$ cat config.mk
export PLATFORM = ihp-sg13g2
export DESIGN_NAME = uart_tx_bus_responder
export DESIGN_NICKNAME = d
export VERILOG_FILES = /design/src/rtl/uart_tx_bus_responder.sv
export SDC_FILE = /design/constraint.sdc
export NUM_CORES = 1
export LEC_CHECK = 0
export BUFFER_PORTS_ARGS = -buffer_cell sg13g2_buf_1
export CORE_ASPECT_RATIO = 1.1
export CORE_MARGIN = 18
export CORE_UTILIZATION = 60
export CTS_CLUSTER_DIAMETER = 120
export DETAILED_ROUTE_END_ITERATION = 10
export GPL_TIMING_DRIVEN = 1
export PLACE_DENSITY_LB_ADDON = 0.12
export SETUP_SLACK_MARGIN = 0.1
export SLEW_MARGIN = 30
export SYNTH_ARGS = -nofsm -noshare
export SYNTH_HDL_FRONTEND = slang
export SYNTH_SLANG_ARGS = --single-unit
$ cat constraint.sdc
create_clock -name clk -period 3 [get_ports clk]
set_input_delay 0.6 -clock clk [delete_from_list [all_inputs] [get_ports clk]]
set_output_delay 0.6 -clock clk [all_outputs]
set_load 0.02 [all_outputs]
$ cat src/rtl/uart_tx_bus_responder.sv
// ============================================================================
// uart_tx_bus_responder
// ----------------------------------------------------------------------------
// Memory-mapped UART transmitter that sits on the MEM-stage data bus. The CPU
// stores bytes into a TX FIFO. A baud-timed FSM then sends each byte as an
// 8N1 frame on tx (8O1/8E1 when parity is enabled).
//
// Build option:
//   UART_TX_PARITY_EN  - when defined, a PARITY bit follows the data bits.
//                        The bit is even parity, or odd parity when DIV[16]=1.
//                        The frame is then 11 bits long. When undefined,
//                        DIV[16] reads 0 and ignores writes.
//
// Parameters:
//   FIFO_DEPTH  TX FIFO entries (power of two, >= 2)
//   DIV_RESET   reset value of DIV; one bit lasts DIV+1 clk cycles
//
// Ports:
//   clk        system clock, rising edge
//   reset      synchronous active-high reset
//   busCs      chip select
//   busWe      write strobe, qualified by busCs
//   busAddr    byte offset; [3:2] selects the register
//   busWData   write data
//   busRData   combinational read data (0 when busCs=0)
//   tx         serial output, idle high
//   irq_empty  high while the FIFO is empty and the transmitter is idle
//
// Register map:
//   0x0 DATA   W    [7:0] pushed to the FIFO; reads 0
//   0x4 STATUS R/W1C [0] full [1] empty [2] busy [3] overflow (W1C)
//                    [7:4] FIFO count, saturating at 15
//   0x8 DIV    R/W  [15:0] baud divisor ([16] odd parity with parity enabled)
//   0xC        reads 0, writes ignored
// ============================================================================
module uart_tx_bus_responder #(
    parameter int          FIFO_DEPTH = 8,
    parameter logic [15:0] DIV_RESET  = 16'd867
) (
    input  logic        clk,
    input  logic        reset,
    input  logic        busCs,
    input  logic        busWe,
    input  logic [3:0]  busAddr,
    input  logic [31:0] busWData,
    output logic [31:0] busRData,
    output logic        tx,
    output logic        irq_empty
);

    localparam int AW = $clog2(FIFO_DEPTH);

    typedef enum logic [2:0] {
        ST_IDLE,
        ST_START,
        ST_DATA,
        ST_PARITY,
        ST_STOP
    } state_t;

    // ------------------------------------------------------------------
    // State
    // ------------------------------------------------------------------
    state_t        stateReg, stateNext;
    logic [15:0]   tickReg, tickNext;
    logic [2:0]    bitReg, bitNext;
    logic [7:0]    shifterReg, shifterNext;
    logic [15:0]   divQReg, divQNext;
    logic          parityReg, parityNext;
    logic [15:0]   divReg, divNext;
    logic          overflowReg, overflowNext;
    logic [AW:0]   wrPtrReg, rdPtrReg;
    logic [7:0]    fifoMem [FIFO_DEPTH];

    logic          parOdd;
`ifdef UART_TX_PARITY_EN
    logic          parOddReg, parOddNext;
    assign parOdd = parOddReg;
`else
    assign parOdd = 1'b0;
`endif

    // ------------------------------------------------------------------
    // Bus decode
    // ------------------------------------------------------------------
    logic [1:0] regSel;
    logic       wrStrobe;
    logic       pushReq;
    logic       pushAccept;
    logic       pop;

    assign regSel   = busAddr[3:2];
    assign wrStrobe = busCs && busWe;
    assign pushReq  = wrStrobe && (regSel == 2'd0);

    // ------------------------------------------------------------------
    // FIFO status (pointers carry one extra wrap bit)
    // ------------------------------------------------------------------
    logic [AW:0]  fifoCount;
    logic         fifoEmpty;
    logic         fifoFull;
    logic [7:0]   fifoHead;
    logic [31:0]  countWide;
    logic [3:0]   countSat;

    assign fifoCount = wrPtrReg - rdPtrReg;
    assign fifoEmpty = (wrPtrReg == rdPtrReg);
    assign fifoFull  = (wrPtrReg[AW] != rdPtrReg[AW]) &&
                       (wrPtrReg[AW-1:0] == rdPtrReg[AW-1:0]);
    assign fifoHead  = fifoMem[rdPtrReg[AW-1:0]];
    assign countWide = 32'(fifoCount);
    assign countSat  = (countWide > 32'd15) ? 4'hF : countWide[3:0];

    // A pop in the same cycle frees the slot that the push reuses.
    assign pushAccept = pushReq && (!fifoFull || pop);

    // ------------------------------------------------------------------
    // FIFO storage: no reset, write-only port here. The head is captured
    // into the shifter on pop, which acts as the registered read.
    // ------------------------------------------------------------------
    always_ff @(posedge clk) begin
        if (pushAccept) begin
            fifoMem[wrPtrReg[AW-1:0]] <= busWData[7:0];
        end
    end

    always_ff @(posedge clk) begin
        if (reset) begin
            wrPtrReg <= '0;
            rdPtrReg <= '0;
        end else begin
            if (pushAccept) begin
                wrPtrReg <= wrPtrReg + 1'b1;
            end
            if (pop) begin
                rdPtrReg <= rdPtrReg + 1'b1;
            end
        end
    end

    // ------------------------------------------------------------------
    // Control registers
    // ------------------------------------------------------------------
    always_comb begin
        overflowNext = overflowReg;
        divNext      = divReg;
        if (wrStrobe && (regSel == 2'd1) && busWData[3]) begin
            overflowNext = 1'b0;
        end
        // Placed after the clear so a dropped push wins over a W1C.
        if (pushReq && !pushAccept) begin
            overflowNext = 1'b1;
        end
        if (wrStrobe && (regSel == 2'd2)) begin
            divNext = busWData[15:0];
        end
    end

`ifdef UART_TX_PARITY_EN
    always_comb begin
        parOddNext = parOddReg;
        if (wrStrobe && (regSel == 2'd2)) begin
            parOddNext = busWData[16];
        end
    end
`endif

    // ------------------------------------------------------------------
    // Transmit FSM: next state
    // ------------------------------------------------------------------
    logic tickDone;
    assign tickDone = (tickReg == divQReg);

    always_comb begin
        stateNext   = stateReg;
        tickNext    = tickReg;
        bitNext     = bitReg;
        shifterNext = shifterReg;
        divQNext    = divQReg;
        parityNext  = parityReg;
        pop         = 1'b0;

        case (stateReg)
            ST_IDLE: begin
                if (!fifoEmpty) begin
                    pop         = 1'b1;
                    shifterNext = fifoHead;
                    divQNext    = divReg;
                    parityNext  = (^fifoHead) ^ parOdd;
                    tickNext    = '0;
                    bitNext     = '0;
                    stateNext   = ST_START;
                end
            end

            ST_START: begin
                if (tickDone) begin
                    tickNext  = '0;
                    bitNext   = '0;
                    stateNext = ST_DATA;
                end else begin
                    tickNext = tickReg + 16'd1;
                end
            end

            ST_DATA: begin
                if (tickDone) begin
                    tickNext    = '0;
                    shifterNext = {1'b0, shifterReg[7:1]};
                    if (bitReg == 3'd7) begin
`ifdef UART_TX_PARITY_EN
                        stateNext = ST_PARITY;
`else
                        stateNext = ST_STOP;
`endif
                    end else begin
                        bitNext = bitReg + 3'd1;
                    end
                end else begin
                    tickNext = tickReg + 16'd1;
                end
            end

            ST_PARITY: begin
                if (tickDone) begin
                    tickNext  = '0;
                    stateNext = ST_STOP;
                end else begin
                    tickNext = tickReg + 16'd1;
                end
            end

            ST_STOP: begin
                if (tickDone) begin
                    tickNext = '0;
                    if (!fifoEmpty) begin
                        // Back-to-back: next START begins with no idle gap.
                        pop         = 1'b1;
                        shifterNext = fifoHead;
                        divQNext    = divReg;
                        parityNext  = (^fifoHead) ^ parOdd;
                        bitNext     = '0;
                        stateNext   = ST_START;
                    end else begin
                        stateNext = ST_IDLE;
                    end
                end else begin
                    tickNext = tickReg + 16'd1;
                end
            end

            default: begin
                stateNext = ST_IDLE;
            end
        endcase
    end

    // ------------------------------------------------------------------
    // State registers
    // ------------------------------------------------------------------
    always_ff @(posedge clk) begin
        if (reset) begin
            stateReg    <= ST_IDLE;
            tickReg     <= '0;
            bitReg      <= '0;
            shifterReg  <= '0;
            divQReg     <= '0;
            parityReg   <= 1'b0;
            overflowReg <= 1'b0;
            divReg      <= DIV_RESET;
        end else begin
            stateReg    <= stateNext;
            tickReg     <= tickNext;
            bitReg      <= bitNext;
            shifterReg  <= shifterNext;
            divQReg     <= divQNext;
            parityReg   <= parityNext;
            overflowReg <= overflowNext;
            divReg      <= divNext;
        end
    end

`ifdef UART_TX_PARITY_EN
    always_ff @(posedge clk) begin
        if (reset) begin
            parOddReg <= 1'b0;
        end else begin
            parOddReg <= parOddNext;
        end
    end
`endif

    // ------------------------------------------------------------------
    // Outputs
    // ------------------------------------------------------------------
    logic        busy;
    logic [31:0] statusWord;
    logic [31:0] divWord;

    assign busy       = (stateReg != ST_IDLE);
    assign statusWord = {24'd0, countSat, overflowReg, busy, fifoEmpty, fifoFull};
`ifdef UART_TX_PARITY_EN
    assign divWord    = {15'd0, parOddReg, divReg};
`else
    assign divWord    = {16'd0, divReg};
`endif

    always_comb begin
        busRData = '0;
        if (busCs) begin
            case (regSel)
                2'd1:    busRData = statusWord;
                2'd2:    busRData = divWord;
                default: busRData = '0;
            endcase
        end
    end

    always_comb begin
        case (stateReg)
            ST_START:  tx = 1'b0;
            ST_DATA:   tx = shifterReg[0];
            ST_PARITY: tx = parityReg;
            default:   tx = 1'b1;
        endcase
    end

    assign irq_empty = fifoEmpty && (stateReg == ST_IDLE);

    // Bus bits with no function in this register map.
    logic unusedBits;
`ifdef UART_TX_PARITY_EN
    assign unusedBits = ^{busWData[31:17], busAddr[1:0]};
`else
    assign unusedBits = ^{busWData[31:16], busAddr[1:0]};
`endif

endmodule

$ cat ihp-sg13g2_excerpts/config.mk
# Some lines of ihp-sg13g2/config.mk
# The design's config.mk overrides what is set with ?=.
export DONT_USE_CELLS += \
sg13g2_lgcp_1 \
sg13g2_sighold \
sg13g2_slgcp_1 \
sg13g2_dfrbp_2
export MIN_ROUTING_LAYER    ?= Metal2
export MAX_ROUTING_LAYER    ?= Metal5
$ cat ihp-sg13g2_excerpts/tech.lef
# Some lines of ihp-sg13g2/lef/sg13g2_tech.lef
LAYER Metal1
  TYPE ROUTING ;
  DIRECTION HORIZONTAL ;
  PITCH 0.42 ;
  WIDTH 0.16 ;
END Metal1
LAYER Metal2
  TYPE ROUTING ;
  DIRECTION VERTICAL ;
  PITCH 0.48 ;
  WIDTH 0.20 ;
END Metal2
LAYER Metal3
  TYPE ROUTING ;
  DIRECTION HORIZONTAL ;
  PITCH 0.42 ;
  WIDTH 0.20 ;
END Metal3
LAYER Metal4
  TYPE ROUTING ;
  DIRECTION VERTICAL ;
  PITCH 0.48 ;
  WIDTH 0.20 ;
END Metal4
LAYER Metal5
  TYPE ROUTING ;
  DIRECTION HORIZONTAL ;
  PITCH 0.42 ;
  WIDTH 0.20 ;
END Metal5
# Some lines of ihp-sg13g2/lef/sg13g2_stdcell.lef
SITE CoreSite
  CLASS CORE ;
  SIZE 0.48 BY 3.78 ;
END CoreSite
$ cat ihp-sg13g2_excerpts/setRC.tcl
# Some lines of ihp-sg13g2/setRC.tcl
# kohm/um and pF/um, for estimates until the routed wires are extracted.
set_layer_rc -layer Metal2 -resistance 2.53519E-03 -capacitance 1.69121E-04
set_layer_rc -layer Metal3 -resistance 1.54329E-03 -capacitance 1.82832E-04
set_layer_rc -layer Metal4 -resistance 6.31424E-04 -capacitance 1.66454E-04
set_layer_rc -layer Metal5 -resistance 6.84051E-04 -capacitance 8.57431E-05
set_wire_rc -signal -resistance 2.07259E-03 -capacitance 1.73072E-04
set_wire_rc -clock -resistance 2.48603E-03 -capacitance 1.44812E-04
$ cat ihp-sg13g2_excerpts/cells.lib
/* Parts of the Liberty data used for synthesis and timing (excerpt, values as in the source). It
   holds, for a selection of cell families, the type with the most instances after synthesis (run
   1). It also covers part of the worst setup path after synthesis (run 1). Delay tables are given
   for some arcs of that path. Other cells, attributes and tables are omitted. */
/* ihp-sg13g2/lib/sg13g2_stdcell_typ_1p20V_25C.lib */
library (sg13g2_stdcell_typ_1p20V_25C) {
  delay_model : table_lookup;
  capacitive_load_unit (1,pf);
  leakage_power_unit : "1pW";
  time_unit : "1ns";
  voltage_unit : "1V";
  nom_temperature : 25;
  nom_voltage : 1.2;
  operating_conditions (sg13g2_stdcell_typ_1p20V_25C) {
    process : 1;
    temperature : 25;
    voltage : 1.2;
  }
  lu_table_template (TIMING_DELAY_7x7ds1) {
    variable_1 : input_net_transition;
    variable_2 : total_output_net_capacitance;
  }
  cell (sg13g2_and2_1) {
    area : 9.072;
    pin (X) {
      direction : "output";
      function : "(A*B)";
      timing () {
        related_pin : "B";
        timing_sense : positive_unate;
        timing_type : combinational;
        cell_rise (TIMING_DELAY_7x7ds1) {
          index_1 ("0.0186, 0.0966, 0.174, 0.3294, 0.6408, 1.263, 2.5074");
          index_2 ("0.001, 0.0234, 0.039, 0.0648, 0.108, 0.18, 0.3");
          values ( \
            "0.0708644, 0.139707, 0.183297, 0.254913, 0.374553, 0.573992, 0.906072", \
            "0.101782, 0.171414, 0.21506, 0.286705, 0.406499, 0.60576, 0.938076", \
            "0.12286, 0.19369, 0.237393, 0.309169, 0.428788, 0.628273, 0.960245", \
            "0.153264, 0.226618, 0.270243, 0.341977, 0.461873, 0.661303, 0.993491", \
            "0.194895, 0.275986, 0.319144, 0.390797, 0.510158, 0.709518, 1.04161", \
            "0.249501, 0.343695, 0.388548, 0.460117, 0.57928, 0.778562, 1.11102", \
            "0.321032, 0.436225, 0.485923, 0.559083, 0.679413, 0.879465, 1.2122" \
          );
        }
      }
    }
    pin (A) {
      direction : "input";
      capacitance : 0.00254256;
      rise_capacitance : 0.00254437;
      fall_capacitance : 0.00254074;
    }
    pin (B) {
      direction : "input";
      capacitance : 0.00253612;
      rise_capacitance : 0.0025895;
      fall_capacitance : 0.00248274;
    }
  }
  cell (sg13g2_dfrbpq_1) {
    area : 48.9888;
    cell_leakage_power : 510.516;
    pin (Q) {
      direction : "output";
      function : "IQ";
    }
    pin (CLK) {
      direction : "input";
      capacitance : 0.00276968;
      rise_capacitance : 0.00296935;
      fall_capacitance : 0.00253673;
    }
    pin (D) {
      direction : "input";
      capacitance : 0.00141962;
      rise_capacitance : 0.00140953;
      fall_capacitance : 0.00142972;
    }
    pin (RESET_B) {
      direction : "input";
      capacitance : 0.00508666;
      rise_capacitance : 0.00509659;
      fall_capacitance : 0.00507838;
    }
    ff (IQ,IQN) {
      clear : "RESET_B'";
      clocked_on : "CLK";
      next_state : "D";
    }
  }
  cell (sg13g2_mux2_1) {
    area : 18.144;
    cell_leakage_power : 246.339;
    pin (X) {
      direction : "output";
      function : "(!S*A0)+(S*A1)";
    }
    pin (A0) {
      direction : "input";
      capacitance : 0.00278055;
      rise_capacitance : 0.00282301;
      fall_capacitance : 0.00273808;
    }
    pin (A1) {
      direction : "input";
      capacitance : 0.00288461;
      rise_capacitance : 0.0029269;
      fall_capacitance : 0.00284232;
    }
    pin (S) {
      direction : "input";
      capacitance : 0.00505031;
      rise_capacitance : 0.00509659;
      fall_capacitance : 0.00500403;
    }
  }
  cell (sg13g2_nand2_1) {
    area : 7.2576;
    cell_leakage_power : 81.2456;
    pin (Y) {
      direction : "output";
      function : "!(A*B)";
      timing () {
        related_pin : "B";
        timing_sense : negative_unate;
        timing_type : combinational;
        cell_fall (TIMING_DELAY_7x7ds1) {
          index_1 ("0.0186, 0.0966, 0.174, 0.3294, 0.6408, 1.263, 2.5074");
          index_2 ("0.001, 0.0234, 0.039, 0.0648, 0.108, 0.18, 0.3");
          values ( \
            "0.0350609, 0.128175, 0.191859, 0.297118, 0.473446, 0.766725, 1.25585", \
            "0.0596944, 0.16506, 0.229528, 0.335047, 0.5114, 0.805367, 1.2942", \
            "0.0739712, 0.196359, 0.264002, 0.370969, 0.547623, 0.84148, 1.33094", \
            "0.0923331, 0.247586, 0.323694, 0.43819, 0.618674, 0.913244, 1.40263", \
            "0.116725, 0.327295, 0.421046, 0.55329, 0.750662, 1.05624, 1.54838", \
            "0.151386, 0.445147, 0.56843, 0.735453, 0.970356, 1.31214, 1.83084", \
            "0.202186, 0.606791, 0.781096, 1.00635, 1.30755, 1.72415, 2.31785" \
          );
        }
      }
    }
    pin (A) {
      direction : "input";
      capacitance : 0.00288593;
      rise_capacitance : 0.00292764;
      fall_capacitance : 0.00284422;
    }
    pin (B) {
      direction : "input";
      capacitance : 0.00297812;
      rise_capacitance : 0.00309603;
      fall_capacitance : 0.0028602;
    }
  }
  cell (sg13g2_nor2b_1) {
    area : 9.072;
    pin (Y) {
      direction : "output";
      function : "!(A+!B_N)";
      timing () {
        related_pin : "B_N";
        timing_sense : positive_unate;
        timing_type : combinational;
        cell_rise (TIMING_DELAY_7x7ds1) {
          index_1 ("0.0186, 0.0966, 0.174, 0.3294, 0.6408, 1.263, 2.5074");
          index_2 ("0.001, 0.0234, 0.039, 0.0648, 0.108, 0.18, 0.3");
          values ( \
            "0.0718906, 0.203199, 0.292994, 0.441362, 0.689935, 1.10338, 1.79305", \
            "0.105429, 0.236985, 0.327056, 0.475574, 0.724119, 1.13847, 1.82787", \
            "0.126989, 0.258726, 0.348764, 0.49739, 0.746092, 1.15988, 1.85035", \
            "0.15766, 0.290193, 0.380441, 0.529099, 0.777586, 1.19165, 1.88131", \
            "0.199678, 0.335331, 0.425212, 0.574097, 0.822785, 1.23694, 1.92687", \
            "0.257633, 0.399417, 0.489182, 0.638048, 0.887326, 1.3009, 1.99071", \
            "0.33249, 0.488753, 0.578974, 0.728364, 0.977157, 1.39116, 2.08124" \
          );
        }
      }
    }
    pin (A) {
      direction : "input";
      capacitance : 0.00292348;
      rise_capacitance : 0.00299738;
      fall_capacitance : 0.00284958;
    }
    pin (B_N) {
      direction : "input";
      capacitance : 0.00226593;
      rise_capacitance : 0.00229613;
      fall_capacitance : 0.00223574;
    }
  }
}
The excerpt's cells in the synthesized netlist (run 1)
{"cell_type": "dfrbpq_1", "n": 139, "area_um2": 6809.4}
{"cell_type": "nand2_1", "n": 96, "area_um2": 696.7}
{"cell_type": "mux2_1", "n": 74, "area_um2": 1342.7}
{"cell_type": "and2_1", "n": 15, "area_um2": 136.1}
{"cell_type": "nor2b_1", "n": 12, "area_um2": 108.9}
{"cell_type": "types not in the excerpt (29)", "n": 373, "area_um2": 4285.4}
{"cell_type": "all cells", "n": 709, "area_um2": 13379.2}

Slew, load and delay along the worst setup path after synthesis (run 1)
Ideal clock, no wire load.
{"block": "synth_path_start", "path_kind": "in2out", "input_arrival_ns": 0.6000}
{"cell_type": "nor2b_1", "arc": "B_N to Y", "edges": "rise to rise", "input_transition_ns": 0.0000, "load_pF": 0.0026, "arc_delay_ns": 0.0732}
{"cell_type": "and2_1", "arc": "B to X", "edges": "rise to rise", "input_transition_ns": 0.0405, "load_pF": 0.0023, "arc_delay_ns": 0.0835}
{"cell_type": "buf_1", "arc": "A to X", "edges": "rise to rise", "input_transition_ns": 0.0242, "load_pF": 0.0261, "arc_delay_ns": 0.1253}
{"cell_type": "buf_1", "arc": "A to X", "edges": "rise to rise", "input_transition_ns": 0.1145, "load_pF": 0.0269, "arc_delay_ns": 0.1640}
{"cell_type": "nand2_1", "arc": "B to Y", "edges": "rise to fall", "input_transition_ns": 0.1183, "load_pF": 0.0031, "arc_delay_ns": 0.0741}
{"cell_type": "o21ai_1", "arc": "B1 to Y", "edges": "fall to rise", "input_transition_ns": 0.0418, "load_pF": 0.0200, "arc_delay_ns": 0.1041}
{"block": "synth_capture", "arrival_ns": 1.2243, "required_ns": 2.4000, "slack_ns": 1.1757}

==> results of run 1 <==
layout by cell type, fill, tap and decap left out, drive strengths merged, types with 4 or more instances in the layout:
cell,synthesis,final
nand3,16,16
and2,15,15
nand2b,7,7
mux2,74,74
nor2,34,34
nand2,97,97
xnor2,27,27
tielo,1,16
nor2b,12,12
tiehi,1,139
xor2,34,34
buf,76,142
nor3,8,8
mux4,20,20
and4,4,4
dfrbpq,139,139
a21oi,57,57
a22oi,5,5
o21ai,32,32
nor4,7,7
nand4,13,13
inv,22,33
critical path, stage by stage (launching register included):
cell	delay, ps
sg13g2_dfrbpq_1	240
sg13g2_xor2_1	130
sg13g2_nor4_1	210
sg13g2_nand4_1	330
sg13g2_a21oi_2	240
sg13g2_o21ai_1	290
sg13g2_nor4_2	160
sg13g2_buf_1	320
sg13g2_mux2_1	230
flip-flops by register name, summed over array words and instances (netlist names), 4 cells and up, named ones only:
name        flops
fifoMem        64
divQReg        16
divReg         16
tickReg        16
shifterReg      8
rdPtrReg        4
wrPtrReg        4
power by group:
| group | internal, uW | switching, uW | total, uW |
|---|---|---|---|
| sequential | 2710 | 79.8 | 2790 |
| combinational | 494 | 639 | 1130 |
| clock | 1590 | 672 | 2260 |
logic make-up (layout without fill, tap and decap cells):
family	Yosys count	count (layout)
simple gates	218	218
flops	139	139
buf+inv	98	175
compound gates	97	97
mux	94	94
xor+xnor	61	61
other cells	2	155
through the flow:
step                instance area (um2)  total power [uW]  setup WS, ps  util (%)  hold WS (ps)
floorplan                         14500              3720          1180         -           273
global placement                  14500              3910           787      65.8           284
detailed placement                14500              3940           733      65.8           298
CTS                               16100              6210           707      72.9           303
global route                      16100              6430           488      72.9           321
finish                            16100              6190           717      72.9           301
cell type report:
class / count / share of cell area (%)
Clock buffer: 49 / 9.37
Multi-Input combinational cell: 470 / 35.9
Inverter: 22 / 0.746
Sequential cell: 139 / 42.4
Clock inverter: 11 / 0.373
Timing Repair Buffer: 93 / 4.21
Tie cell: 155 / 7.01
cells in the mapped netlist, drive strengths merged:
cell type / number / area [um2]
buf: 76 / 673
a21o: 3 / 38.1
nor2b: 12 / 109
tiehi: 1 / 7.26
mux2: 74 / 1340
or3: 1 / 12.7
o21ai: 32 / 290
or2: 1 / 9.07
nand2b: 7 / 63.5
mux4: 20 / 762
nand2: 97 / 708
xnor2: 27 / 392
xor2: 34 / 494
nand3: 16 / 145
a21oi: 57 / 528
or4: 1 / 14.5
nor2: 34 / 247
dfrbpq: 139 / 6810
and3: 1 / 12.7
and2: 15 / 136
a22oi: 5 / 54.2
and4: 4 / 58.1
nor4: 7 / 120
tielo: 1 / 7.26
inv: 22 / 120
nor3: 8 / 72.6
nand3b: 1 / 12.7
nand4: 13 / 142
per-layer routing:
layer	part of all wire, %	vias up
Metal2	57	2419
Metal4	3.7	6
Metal5	0.17	-
Metal1	-	2827
Metal3	39	103
worst paths after layout:
path	end	cells after the start	slack, ps
worst max-delay path	fifoMem[1][4]$_DFFE_PP_	8	720
worst min-delay path	shifterReg[4]$_SDFFE_PP0P_	2	300
worst max register to register	fifoMem[1][4]$_DFFE_PP_	8	720
worst min register to register	shifterReg[4]$_SDFFE_PP0P_	2	300
==> flow_summary.json, run 1 <==
{
  "die_w_um": 178,
  "groute.usage.overall_pct": 9.45,
  "fmax_ghz": 0.438,
  "cts.repair_timing.setup_buffer_count": 0,
  "critical_path_arrival_ps": 2520,
  "yosys.area_share.xor_xnor_pct": 6.62,
  "cap_viol_max_count": 0,
  "ys_seq_area_share_pct": 50.9,
  "fp.coreArea_mm2": 0.0220,
  "routedLengthmetal2_um": 13300,
  "synth_area_mm2": 0.0134,
  "r2r-start": "tickReg[5]$_SDFFE_PP0P_",
  "grt_use_metal2_pct": 25.5,
  "drv_fanout": 1,
  "max_slew.worst_pin.slew_ps": 467,
  "hold_class": "register to register",
  "final_nets": 970,
  "total_vias_in_the_final_route": 5355,
  "timing.critical_path.to_type": "register",
  "die_extent_in_y_um": 193,
  "route.detailed.vias_per_inst": 5.70,
  "groute.layer.metal3.usage_pct": 13.1,
  "tritoncts": "done",
  "grt_start_max_net_pins": 17,
  "ctsResizeCount": 0,
  "clk_transition_reported_paths_ps": 20,
  "postSynthCellCount": 709,
  "setup_viol_count_final": 0,
  "seqCellArea_mm2": 0.00681,
  "number_of_clock_buffers_inserted_by_tritoncts": 49,
  "cts.root.buffer_cell": "sg13g2_buf_8",
  "number_of_drc_markers_in_iteration_0": 276,
  "final_layout_size_suffix_gt1_share_pct": 6.07,
  "stdcell_count": 939,
  "failed_checks": "fanout limit",
  "synth-simple-area-share_pct": 13.9,
  "wl_per_cell_um": 24.9,
  "rsz0062_at_grt": "no",
  "area_growth_pct": 20.0,
  "final.period_utilization_pct": 76.1,
  "cts_max_level": 5,
  "initial_antenna_violation_count": 0,
  "grt_overflow_total": 0,
  "grt_pass1_wl_um": 37100,
  "fp-row-count": 41,
  "period_needed_ps": 2280,
  "grtUsagemetal4_pct": 0.669,
  "place.detailed.instances": 879,
  "complex_gate_fraction_of_the_synthesized_area_pct": 6.81,
  "place.port_buffers": 39,
  "number_of_antenna_diodes": 0,
  "yosys_register_bits": 139,
  "synth.distinct_cells": 34,
  "crit_path_start_kind": "register",
  "critPathLaunch": "tickReg[5]$_SDFFE_PP0P_",
  "initial_core_util_pct": 60.8,
  "type_of_the_setup_path_with_the_least_slack": "register to register",
  "postRouteWirelength_um": 23400,
  "postRouteAntennaNets": 0,
  "synth.avg_cell_area_um2": 18.9,
  "num_tap_cells": 0,
  "vdd_ir_drop_max_v": 0.0163,
  "place_congestion": 0.489,
  "hold_bufs_at_cts": 0,
  "max_slew_headroom_at_the_worst_pin_pct": 81.4,
  "yosysWarnings": 1,
  "run_status": "finished with violations",
  "critical_path_required_ps": 3240,
  "worst_hold_startpoint": "shifterReg[4]$_SDFFE_PP0P_",
  "main_combinational_cell_family_by_area_after_synthesis": "multiplexers",
  "post_synth_mux_area_share_pct": 15.7,
  "die_area_mm2": 0.0344,
  "worst_clock_skew_ps": 8.97,
  "total_negative_setup_slacks_ps": 0,
  "multi_input_logic_area_mm2": 0.00576,
  "worst-path-max-fanout": 8,
  "power.static_leakage_uw": 0.475,
  "worst_skew_pair_later_pin_latency_ps": 370,
  "ioPinCount": 74,
  "routed-wl-metal4_um": 876,
  "cts.path.max_buffers": 3,
  "grt.busiest_layer": "Metal2",
  "dpl.hpwl_um": 17600,
  "route.metal3.wl_um": 9220,
  "filler_cell_count": 953,
  "first_pass_iters": 6,
  "drc": 0,
  "vias_in_the_first_global_route": 5579,
  "power_density_mw_per_mm2": 385,
  "final_hold_viol_count": 0,
  "drv_slew": 0,
  "cts.sinks": 139
}
Power figures use the tool's default switching activity.
==> run 2: changes to the inputs <==
--- a/config.mk
+++ b/config.mk
@@ -8,7 +8,7 @@
 export BUFFER_PORTS_ARGS = -buffer_cell sg13g2_buf_1
 export CORE_ASPECT_RATIO = 1.1
 export CORE_MARGIN = 18
-export CORE_UTILIZATION = 60
+export CORE_UTILIZATION = 54
 export CTS_CLUSTER_DIAMETER = 120
 export DETAILED_ROUTE_END_ITERATION = 10
 export GPL_TIMING_DRIVEN = 1
==> constraint.sdc (replaced) <==
create_clock -name clk -period 1.95 [get_ports clk]
set_input_delay 0.39 -clock clk [delete_from_list [all_inputs] [get_ports clk]]
set_output_delay 0.39 -clock clk [all_outputs]
set_load 0.02 [all_outputs]
==> flow_summary.json, run 2 (synthesis gave the netlist of run 1 again) <==
{
  "run_status": "finished with violations",
  "failed_checks": "fanout limit",
  "stdcell_count": 964,
  "grt_overflow_total": 0,
  "number_of_antenna_diodes": 0,
  "type_of_the_setup_path_with_the_least_slack": "register to output pin",
  "critPathLaunch": "wrPtrReg[1]$_SDFFE_PP0P_",
  "first_pass_iters": 5,
  "worst_hold_startpoint": "busWData[12]",
  "netSwitchingPower_uw": 2190,
  "final_nets": 995,
  "cap_viol_max_count": 0,
  "grt_pass1_wl_um": 37800,
  "most-common-layout-cells": "139 x sg13g2_tiehi, 136 x sg13g2_dfrbpq_1, 100 x sg13g2_buf_1",
  "critical_path_arrival_ps": 1410,
  "dpl.hpwl_um": 18000,
  "place.port_buffers": 39,
  "period_needed_ps": 1800,
  "postLayoutCellArea_mm2": 0.0164,
  "place.detailed.instances": 893,
  "cts.sinks": 139,
  "initial_antenna_violation_count": 0,
  "pwr-share-comb_pct": 19.4,
  "layout.cells.most_common": "sg13g2_tiehi",
  "drc": 0,
  "wl_per_cell_um": 25.0,
  "final_layout_size_suffix_gt1_share_pct": 8.40,
  "final_hold_viol_count": 0,
  "total_vias_in_the_final_route": 5525,
  "route.detailed.vias_per_inst": 5.73,
  "r2r_slack_ps": 240,
  "max_slew.worst_pin.slew_ps": 446,
  "die_w_um": 186,
  "fp-row-count": 43,
  "power_frac_seq_pct": 44.5,
  "cts_max_level": 5,
  "power.static_leakage_uw": 0.600,
  "grt_start_max_net_pins": 17,
  "hold_bufs_at_cts": 0,
  "drv_slew": 0,
  "dpl_worst_slack_ps": 181,
  "power_report.internal_total_uw": 7470,
  "worst_skew_pair_later_pin_latency_ps": 370,
  "cts.path.max_buffers": 3,
  "hold_class": "primary input to register",
  "number_of_clock_buffers_inserted_by_tritoncts": 49,
  "critical_path_required_ps": 1560,
  "cts.root.buffer_cell": "sg13g2_buf_8",
  "num_tap_cells": 0,
  "postRouteAntennaNets": 0,
  "worst_clock_skew_ps": 6.50,
  "power_density_mw_per_mm2": 589,
  "area_growth_pct": 22.6,
  "filler_cell_count": 1141,
  "fmax_ghz": 0.554,
  "total_negative_setup_slacks_ps": 0,
  "setup_ws_ps": 147,
  "r2r-start": "tickReg[0]$_SDFFE_PP0P_",
  "vias_in_the_first_global_route": 5607,
  "tritoncts": "done",
  "vdd_ir_drop_max_v": 0.00653,
  "timing.critical_path.to_type": "output pin",
  "worst-path-max-fanout": 8,
  "ioPinCount": 74,
  "max_slew_headroom_at_the_worst_pin_pct": 82.2,
  "die_extent_in_y_um": 201,
  "die_area_mm2": 0.0374,
  "setup_viol_count_final": 0,
  "power_frac_clock_pct": 36.1,
  "dpl-instance-area_mm2": 0.0147,
  "switching_share_of_power_pct": 22.6,
  "groute.usage.overall_pct": 8.89,
  "number_of_drc_markers_in_iteration_0": 305,
  "hold-worst-slack_ps": 194,
  "largest_reg_flops": 64,
  "final.period_utilization_pct": 92.5,
  "clk_transition_reported_paths_ps": 30,
  "rsz0062_at_grt": "yes",
  "place_congestion": 0.467,
  "postRouteWirelength_um": 24100,
  "crit_path_start_kind": "register",
  "fp.coreArea_mm2": 0.0243,
  "initial_core_util_pct": 55.0,
  "drv_fanout": 1
}
## run 2: changes by cell type in the layout (fill, tap and decap cells not counted), moves of 2 or more
cell	before	now
sg13g2_nor4_1	3	1
sg13g2_nor4_2	4	6
sg13g2_dfrbpq_2	0	3
sg13g2_buf_1	92	100
sg13g2_buf_2	1	6
sg13g2_dfrbpq_1	139	136
sg13g2_buf_8	33	37
sg13g2_buf_4	0	8
## run 2: power by group through the flow
stage	sequential [uW]	clock, uW	combinational, uW
after detailed placement	4330	0	1790
after global placement	4320	0	1760
final	4300	3480	1880
after floorplan	4260	0	1460
after CTS	4300	3520	1820
after global routing	4320	3660	2050
## run 2: critical path: stages, from the launching register on
cell             delay, ps
sg13g2_dfrbpq_2        230
sg13g2_xnor2_1         180
sg13g2_nand4_1         200
sg13g2_buf_4           140
sg13g2_buf_1            80
sg13g2_nor2_1           90
sg13g2_buf_2           130
## run 2: per-stage QoR
step | utilization (%) | power, uW
floorplan | - | 5730
global placement | 60.4 | 6080
detailed placement | 60.4 | 6120
CTS | 66.9 | 9640
global route | 67.4 | 10000
finish | 67.4 | 9660
## run 2: worst paths after layout
path / endpoint / depth (start not counted)
setup / recovery: irq_empty / 6
hold / removal: divReg[12]$_SDFFE_PP0P_ / 3
hold reg to reg: shifterReg[2]$_SDFFE_PP0P_ / 2
setup reg to reg: shifterReg[3]$_SDFFE_PP0P_ / 10
## run 2: layout make-up
type	instances	area (um2)	share of cell area, %
inverter	22	122	0.741
multi-input combinational	470	5790	35.3
tie	155	1120	6.86
clock buffer	49	1500	9.17
sequential	139	6810	41.5
clock inverter	11	59.9	0.365
timing repair buffer	118	991	6.04
## run 2: per-layer routing
layer	GRT usage, %	vias up	wire length (um)
Metal1	-	2880	-
Metal2	24.1	2489	13700
Metal3	12.6	156	9660
Metal4	0.108	0	787
Metal5	0	-	0
## run 2: timing repair
item                                    4_1_cts  5_1_grt
endpoints found under the setup margin        3       47
setup buffers                                 1       10
pin swaps                                     1       11
gates resized for setup                       2        8
==> run 3: changes to the inputs <==
==> constraint.sdc (replaced) <==
create_clock -name clk -period 1.5 [get_ports clk]
set_input_delay 0.3 -clock clk [delete_from_list [all_inputs] [get_ports clk]]
set_output_delay 0.3 -clock clk [all_outputs]
set_load 0.02 [all_outputs]
==> flow_summary.json, run 3 (synthesis gave the netlist of run 1 again) <==
{
  "fp.coreArea_mm2": 0.0243,
  "final_nets": 1085,
  "worst_skew_pair_later_pin_latency_ps": 370,
  "power.static_leakage_uw": 0.535,
  "drv_slew": 0,
  "route.detailed.vias_per_inst": 5.79,
  "critical_path_required_ps": 1200,
  "ioPinCount": 74,
  "dpl_worst_slack_ps": -327,
  "grt_pass1_wl_um": 39700,
  "cts_max_level": 5,
  "period_needed_ps": 1780,
  "die_area_mm2": 0.0374,
  "drv_fanout": 1,
  "place.port_buffers": 39,
  "fp-row-count": 43,
  "routed-wl-metal4_um": 1390,
  "final_layout_size_suffix_gt1_share_pct": 20.3,
  "timing.critical_path.to_type": "output pin",
  "worst_clock_skew_ps": 5.70,
  "layout.cells.most_common": "sg13g2_tiehi",
  "power_density_mw_per_mm2": 800,
  "cap_viol_max_count": 0,
  "rsz0062_at_grt": "yes",
  "postRouteWirelength_um": 27000,
  "grt_overflow_total": 0,
  "number_of_antenna_diodes": 0,
  "place_congestion": 0.473,
  "hold_bufs_at_cts": 0,
  "run_status": "finished with violations",
  "clk_transition_reported_paths_ps": 30,
  "final.period_utilization_pct": 118,
  "vdd_ir_drop_max_v": 0.0236,
  "initial_core_util_pct": 55.0,
  "failed_checks": "fanout limit, setup timing",
  "tritoncts": "done",
  "hold-worst-slack_ps": 103,
  "filler_cell_count": 1038,
  "wl_per_cell_um": 25.6,
  "max_slew.worst_pin.slew_ps": 233,
  "dpl.hpwl_um": 18600,
  "largest_reg_flops": 64,
  "setup_ws_ps": -277,
  "hold_class": "primary input to register",
  "num_tap_cells": 0,
  "die_extent_in_y_um": 201,
  "groute.usage.overall_pct": 9.29,
  "most-common-layout-cells": "139 x sg13g2_tiehi, 133 x sg13g2_buf_1, 126 x sg13g2_dfrbpq_1",
  "fmax_ghz": 0.563,
  "postRouteAntennaNets": 0,
  "area_growth_pct": 34.4,
  "number_of_clock_buffers_inserted_by_tritoncts": 49,
  "initial_antenna_violation_count": 0,
  "vias_in_the_first_global_route": 5867,
  "setup_viol_count_final": 128,
  "cts.root.buffer_cell": "sg13g2_buf_8",
  "cts.path.max_buffers": 3,
  "drc": 0,
  "number_of_drc_markers_in_iteration_0": 542,
  "grt_start_max_net_pins": 17,
  "die_w_um": 186,
  "critical_path_arrival_ps": 1480,
  "post-route-util_pct": 73.9,
  "max_slew_headroom_at_the_worst_pin_pct": 90.7,
  "route.metal3.wl_um": 10000,
  "first_pass_iters": 5,
  "routedLengthmetal2_um": 15600,
  "total_vias_in_the_final_route": 6110,
  "final_hold_viol_count": 0,
  "worst-path-max-fanout": 2,
  "type_of_the_setup_path_with_the_least_slack": "register to output pin",
  "crit_path_start_kind": "register",
  "cts.sinks": 139
}
[run 3: critical path, cell delays in order (launching register included)]
cell and delay [ps]:
sg13g2_dfrbpq_2 190, sg13g2_buf_8 70, sg13g2_nor2b_2 110, sg13g2_o21ai_1 100
sg13g2_o21ai_1 80, sg13g2_o21ai_1 130, sg13g2_xnor2_1 140, sg13g2_o21ai_1 150
sg13g2_buf_2 140
[run 3: repair_timing]
action	CTS	global route
setup buffers	24	19
pin swaps	28	48
resized for setup	87	76
setup endpoints to repair	131	139
[run 3: cell type report]
cell class | count | area [um2] | share of cell area, %
clock buffers | 51 | 1520 | 8.45
clock inverters | 11 | 59.9 | 0.333
inverters | 22 | 131 | 0.727
multi-input cells | 470 | 6050 | 33.7
flip-flops and latches | 139 | 6830 | 38.0
tie cells | 155 | 1120 | 6.26
repair buffers | 208 | 2260 | 12.6
[run 3: report_power, final]
group	internal [uW]	total, uW	switching, uW
Sequential	5440	5570	138
Clock	3190	4560	1360
Combinational	2360	4250	1890
Total	11000	14400	3390
[run 3: path summary, 6_finish.rpt]
path | startpoint | endpoint | slack, ps | depth (start not counted)
max | rdPtrReg[0]$_SDFFE_PP0P_ | busRData[7] | -280 | 8
min | busWData[11] | divReg[11]$_SDFFE_PP0P_ | 100 | 3
max reg2reg | divQReg[4]$_SDFFE_PP0P_ | fifoMem[5][2]$_DFFE_PP_ | -270 | 11
min reg2reg | shifterReg[4]$_SDFFE_PP0P_ | shifterReg[4]$_SDFFE_PP0P_ | 300 | 2
[run 3: layer usage]
layer,share of wire (%),track usage [%],vias up
Metal5,0.078,0,-
Metal4,5.1,0,3
Metal1,-,-,3061
Metal2,58,26.2,2822
Metal3,37,12.5,224
[run 3: per-stage QoR]
step                      cell area [um2]  power (uW)  TNS (ps)  std cells
final                               18000       14400    -23660       1056
after global routing                18000       14900    -33030       1056
after CTS                           17400       13400    -14450       1037
after detailed placement            15200        8250    -25340        951
after global placement              15200        8170    -17860        951
after floorplan                     14500        7440         0        862
